===== config.mk =====
export PLATFORM = asap7
export DESIGN_NAME = seq_ram_arbiter
export DESIGN_NICKNAME = d
export VERILOG_FILES = /design/src/rtl/seq_arb_pkg.sv /design/src/rtl/seq_arb_pick.sv /design/src/rtl/seq_ram_arbiter.sv
export SDC_FILE = /design/constraint.sdc
export NUM_CORES = 1
export LEC_CHECK = 0
export ABC_AREA = 1
export ABC_CLOCK_PERIOD_IN_PS = 165
export BUFFER_PORTS_ARGS = -buffer_cell BUFx2_ASAP7_75t_R
export CAP_MARGIN = 20
export CORE_UTILIZATION = 52
export CORNER = BC
export CTS_BUF_LIST = BUFx16f_ASAP7_75t_R
export DETAILED_ROUTE_END_ITERATION = 8
export GPL_TIMING_DRIVEN = 1
export PLACE_DENSITY_LB_ADDON = 0.1
export REMOVE_ABC_BUFFERS = 1
export SLEW_MARGIN = 20
export SYNTH_ARGS = -nofsm -noshare
export SYNTH_HDL_FRONTEND = slang
export SYNTH_SLANG_ARGS = --single-unit

===== constraint.sdc =====
# times in ps, capacitances in fF
create_clock -name clk -period 165 [get_ports clk]
set_input_delay 0 -clock clk [delete_from_list [all_inputs] [get_ports clk]]
set_output_delay 0 -clock clk [all_outputs]
set_load 0.5 [all_outputs]

===== src/rtl/seq_arb_pkg.sv =====
// seq_arb_pkg: shared widths, FSM states and requester ids for the sequence RAM arbiter
package seq_arb_pkg;
  localparam int ADDR_W = 5;
  localparam int DATA_W = 4;
  typedef enum logic [1:0] {IDLE, ISSUE, CAPTURE} state_t;
  typedef enum logic [1:0] {REQ_GEN, REQ_PLAY, REQ_CHK} req_id_t;
endpackage


===== src/rtl/seq_arb_pick.sv =====
// seq_arb_pick: combinational winner select, gen first; SEQ_ARB_RR_EN makes play/chk round-robin
module seq_arb_pick
  import seq_arb_pkg::*;
(
  input  logic    gen_req,
  input  logic    play_req,
  input  logic    chk_req,
`ifdef SEQ_ARB_RR_EN
  input  logic    rr_chk,
`endif
  output req_id_t id,
  output logic    valid
);
  assign valid = gen_req | play_req | chk_req;
`ifdef SEQ_ARB_RR_EN
  // rr_chk set means the checker is preferred when both readers ask
  assign id = gen_req ? REQ_GEN : (chk_req && (rr_chk || !play_req)) ? REQ_CHK : REQ_PLAY;
`else
  assign id = gen_req ? REQ_GEN : play_req ? REQ_PLAY : REQ_CHK;
`endif
endmodule


===== src/rtl/seq_ram_arbiter.sv =====
// seq_ram_arbiter: single-port sequence RAM arbiter for gen/play/chk (SEQ_ARB_RR_EN: round-robin readers)
module seq_ram_arbiter
  import seq_arb_pkg::*;
(
  input  logic              clk,
  input  logic              rst,
  input  logic              gen_req,
  input  logic [ADDR_W-1:0] gen_addr,
  input  logic [DATA_W-1:0] gen_wdata,
  output logic              gen_gnt,
  input  logic              play_req,
  input  logic [ADDR_W-1:0] play_addr,
  output logic              play_gnt,
  output logic              play_rvalid,
  input  logic              chk_req,
  input  logic [ADDR_W-1:0] chk_addr,
  output logic              chk_gnt,
  output logic              chk_rvalid,
  output logic [DATA_W-1:0] rdata,
  output logic [ADDR_W-1:0] ram_addr,
  output logic [DATA_W-1:0] ram_wdata,
  output logic              ram_wren,
  input  logic [DATA_W-1:0] ram_q,
  output logic              busy
);
  state_t            state, state_nxt;
  req_id_t           pick_id, id;
  logic              pick_vld, win, is_wr;
  logic [ADDR_W-1:0] pick_addr, lat_addr;
  logic [DATA_W-1:0] lat_wdata, rdata_q;
`ifdef SEQ_ARB_RR_EN
  logic              rr_chk;
`endif
  seq_arb_pick u_pick (
    .gen_req  (gen_req),
    .play_req (play_req),
    .chk_req  (chk_req),
`ifdef SEQ_ARB_RR_EN
    .rr_chk   (rr_chk),
`endif
    .id       (pick_id),
    .valid    (pick_vld)
  );
  assign win       = state == IDLE && pick_vld;
  assign is_wr     = id == REQ_GEN;
  assign pick_addr = pick_id == REQ_GEN ? gen_addr : pick_id == REQ_PLAY ? play_addr : chk_addr;
  assign busy      = state != IDLE;
  // RAM output lands in the rvalid cycle, so it is passed straight through then and held afterwards
  assign rdata     = (play_rvalid || chk_rvalid) ? ram_q : rdata_q;
  always_ff @(posedge clk or posedge rst) begin
    if (rst) state <= IDLE;
    else state <= state_nxt;
  end
  always_comb begin
    state_nxt = state == IDLE ? (pick_vld ? ISSUE : IDLE) : (state == ISSUE && !is_wr) ? CAPTURE : IDLE;
  end
  always_ff @(posedge clk or posedge rst) begin
    if (rst) begin
      id          <= REQ_GEN;
      lat_addr    <= '0;
      lat_wdata   <= '0;
      gen_gnt     <= 1'b0;
      play_gnt    <= 1'b0;
      chk_gnt     <= 1'b0;
      play_rvalid <= 1'b0;
      chk_rvalid  <= 1'b0;
      ram_wren    <= 1'b0;
      ram_addr    <= '0;
      ram_wdata   <= '0;
      rdata_q     <= '0;
    end else begin
      if (win) begin
        id        <= pick_id;
        lat_addr  <= pick_addr;
        lat_wdata <= gen_wdata;
      end
      gen_gnt     <= win && pick_id == REQ_GEN;
      play_gnt    <= win && pick_id == REQ_PLAY;
      chk_gnt     <= win && pick_id == REQ_CHK;
      ram_wren    <= state == ISSUE && is_wr;
      if (state == ISSUE) ram_addr <= lat_addr;
      if (state == ISSUE && is_wr) ram_wdata <= lat_wdata;
      play_rvalid <= state == CAPTURE && id == REQ_PLAY;
      chk_rvalid  <= state == CAPTURE && id == REQ_CHK;
      if (play_rvalid || chk_rvalid) rdata_q <= ram_q;
    end
  end
`ifdef SEQ_ARB_RR_EN
  always_ff @(posedge clk or posedge rst) begin
    if (rst) rr_chk <= 1'b0;
    else if (win && pick_id != REQ_GEN) rr_chk <= pick_id == REQ_PLAY;
  end
`endif
endmodule

==> results.sh <==
export IMPL_setup_violations_final=0
export IMPL_combPwrFrac=0.397
export IMPL_pre_cts_ws_ps=12.7
export IMPL_switching_power_mw=0.537
export IMPL_clockBufferDepth=2
export IMPL_cp_slowest_cell="DFFASRHQNx1"
export IMPL_grt_max_degree=33
export IMPL_cts_resized=0
export IMPL_cts_buffers=5
export IMPL_max_vdd_ir_drop_mv=16.5
export IMPL_cts_clk_slew_worst_paths_ps=7
export IMPL_ys_seq_elements=32
export IMPL_finalClockSkew_ps=1.45
export IMPL_maxCapViolCount=0
export IMPL_hold_ws_ps=3.75
export IMPL_wl_per_cell_um=1.29
export IMPL_ys_seq_area_frac=0.555
export IMPL_p_seq_frac=0.347
export IMPL_p_total_mw=1.60
export IMPL_core_rowCount=23
export IMPL_via_count=1566
export IMPL_rsz0062_at_grt="no"
export IMPL_fin_cells=308
export IMPL_synthTopCellsByArea="DFFASRHQNx1, NAND2x1, OAI21x1"
export IMPL_cp_required_ps=181
export IMPL_yosysTopAreaCellShare=0.555
export IMPL_final_common_cell="BUFx2"
export IMPL_tns_ps=0
export IMPL_cp_num_buf_inv=2
export IMPL_final_cell_mix="BUFx2, DFFASRHQNx1, TIEHIx1"
export IMPL_run_status="complete, no violations"
export IMPL_r2r_slack_ps=9
export IMPL_vias_per_cell=5.08
export IMPL_cts_sinks=32
export IMPL_totalWireLength_um=398
export IMPL_relSlewSlack=0.772
export IMPL_cp_start_kind="register"
export IMPL_use_m2=0.146
export IMPL_worstHoldPathType="input port to register"
export IMPL_gp_congestion=0.514
export IMPL_fin_util=0.795
export IMPL_die_area_um2=72.0
export IMPL_m4_usage=0.0459
export IMPL_critPathTopFamily="flip-flops"
export IMPL_htreeDepth=2
export IMPL_grtUsagem3=0.154
export IMPL_hpwl_um=303
export IMPL_crit_chain="NAND2x2 -> AOI21x1 -> BUFx6f -> OAI21x1 -> BUFx2 -> NAND2x1"
export IMPL_cp_slowest_stage_delay_ps=54
export IMPL_cts_tree="built"
export IMPL_swShare=0.335
export IMPL_fin_crit_ps=156
export IMPL_clkPwrFrac=0.256
export IMPL_grt_ovfl_total=0
export IMPL_yosys_warnings=1
export IMPL_placed_area_um2=27.9
export IMPL_crit_path_end_kind="register"
export IMPL_top_usage_layer="M3"
export IMPL_nets=289
export IMPL_core_um2=39.9
export IMPL_synth_area_per_cell_um2=0.148
export IMPL_initial_core_util=0.548
export IMPL_fin_ws_ps=8.73
export IMPL_die_w_um=8.48
export IMPL_fill_cells=193
export IMPL_die_h_um=8.48
export IMPL_worstMarginPinSlew_ps=72.9
export IMPL_port_buffers=47
export IMPL_grt_pass1_vias=1528
export IMPL_final_hold_viol_count=0
export IMPL_drc=0
export IMPL_path_class="register to register"
export IMPL_fin_area_um2=31.7
export IMPL_worst_ep_arrival_time_ps=173
export IMPL_first_pass_iters=3
export IMPL_grt_pass1_wl_um=670
export IMPL_drt_iter0_drc=7
export IMPL_grt_usage=0.0768
export IMPL_yosysUniqueCellTypes=19
export IMPL_internal_power_mw=1.07
export IMPL_yosys_area_top_type="DFFASRHQNx1"
export IMPL_cts_root_buf="BUFx16f"
export IMPL_synthCells=148
export IMPL_worstPathMaxFanout=15
export IMPL_p_leak_nw=15.1
export IMPL_post_route_period_util=0.947
export IMPL_drive_gt1_frac=0.416
export IMPL_synth_area_um2=21.9
export IMPL_power_density_mw_per_mm2=50600
export IMPL_insertedDiodeCount=0
export IMPL_place_inst=272
export IMPL_clock_latency_ps=31
export IMPL_area_growth_pct=45.2
export IMPL_clock_fmax_mhz=6400
export IMPL_drv_slew=0
export IMPL_ant_nets=0
export IMPL_pin_count=48
worst reg2reg max path: stages, from the launching register on:
cell         delay (ps)
DFFASRHQNx1          54
NAND2x2              15
AOI21x1              16
BUFx6f               22
OAI21x1              11
BUFx2                16
NAND2x1               7
flip-flops by register name, indices dropped and copies added, names as in the netlist:
| register | count |
|---|---|
| lat_addr | 5 |
| ram_addr | 5 |
| lat_wdata | 4 |
| ram_wdata | 4 |
| rdata_q | 4 |
| id | 2 |
| state | 2 |
| chk_gnt | 1 |
| chk_rvalid | 1 |
| gen_gnt | 1 |
| play_gnt | 1 |
| play_rvalid | 1 |
| ram_wren | 1 |
layout make-up:
type	count	area, µm²	area share
Inverter	30	1.33	0.0418
Clock buffer	5	1.60	0.0505
Clock inverter	3	0.190	0.00597
Tie cell	32	1.40	0.0441
Timing Repair Buffer	79	5.88	0.185
Multi-Input combinational cell	81	7.87	0.248
Tap cell	46	1.34	0.0423
Sequential cell	32	12.1	0.382
synthesized netlist by cell type:
master	count
DFFASRHQNx1	32
INVx1	29
NAND2x1	27
OAI21x1	15
OA21x2	8
NOR2x1	7
AO21x1	6
AND2x2	5
OR2x2	5
AND3x1	2
AND4x1	2
BUFx6f	2
NOR2x2	2
AOI21x1	1
BUFx2	1
BUFx4f	1
INVx2	1
NAND2x2	1
TIEHIx1	1
power groups by stage:
stage / clock (mW) / sequential [mW] / combinational [mW]
2_1_floorplan: 0 / 0.550 / 0.437
3_3_place_gp: 0 / 0.557 / 0.595
3_5_place_dp: 0 / 0.561 / 0.610
4_1_cts: 0.414 / 0.558 / 0.640
5_1_grt: 0.425 / 0.565 / 0.668
6_report: 0.411 / 0.557 / 0.636
layer usage:
layer	wire, µm	vias up
M4	46	23
M1	-	638
M5	24	0
M2	128	808
M7	0	-
M6	0	0
M3	200	97
final timing paths:
| kind | start | endpoint | depth (start not counted) |
|---|---|---|---|
| worst max-delay path | state[0] | lat_addr[4] | 6 |
| worst max register to register | state[0] | lat_addr[4] | 6 |
| max in group asynchronous | rst | ram_wdata[3] | 4 |
| worst min-delay path | chk_req | state[0] | 4 |
| worst min register to register | lat_wdata[1] | lat_wdata[1] | 1 |
| min in group asynchronous | rst | ram_addr[0] | 4 |
cell families (layout without fill, tap and decap cells):
| family | count (synthesis) | count (layout) | synth area share |
|---|---|---|---|
| and+or+nand+nor | 51 | 51 | 0.213 |
| buffers and inverters | 34 | 117 | 0.0827 |
| DFF | 32 | 32 | 0.555 |
| AOI/OAI and AO/OA | 30 | 30 | 0.147 |
| other | 1 | 32 | 0.00200 |
timing repair:
action                                  4_1_cts  5_1_grt
setup buffers                                 0        0
endpoints found under the setup margin        0        0
hold buffers                                 28        0
endpoints found under the hold margin        46        0
Power figures use the tool's default switching activity.
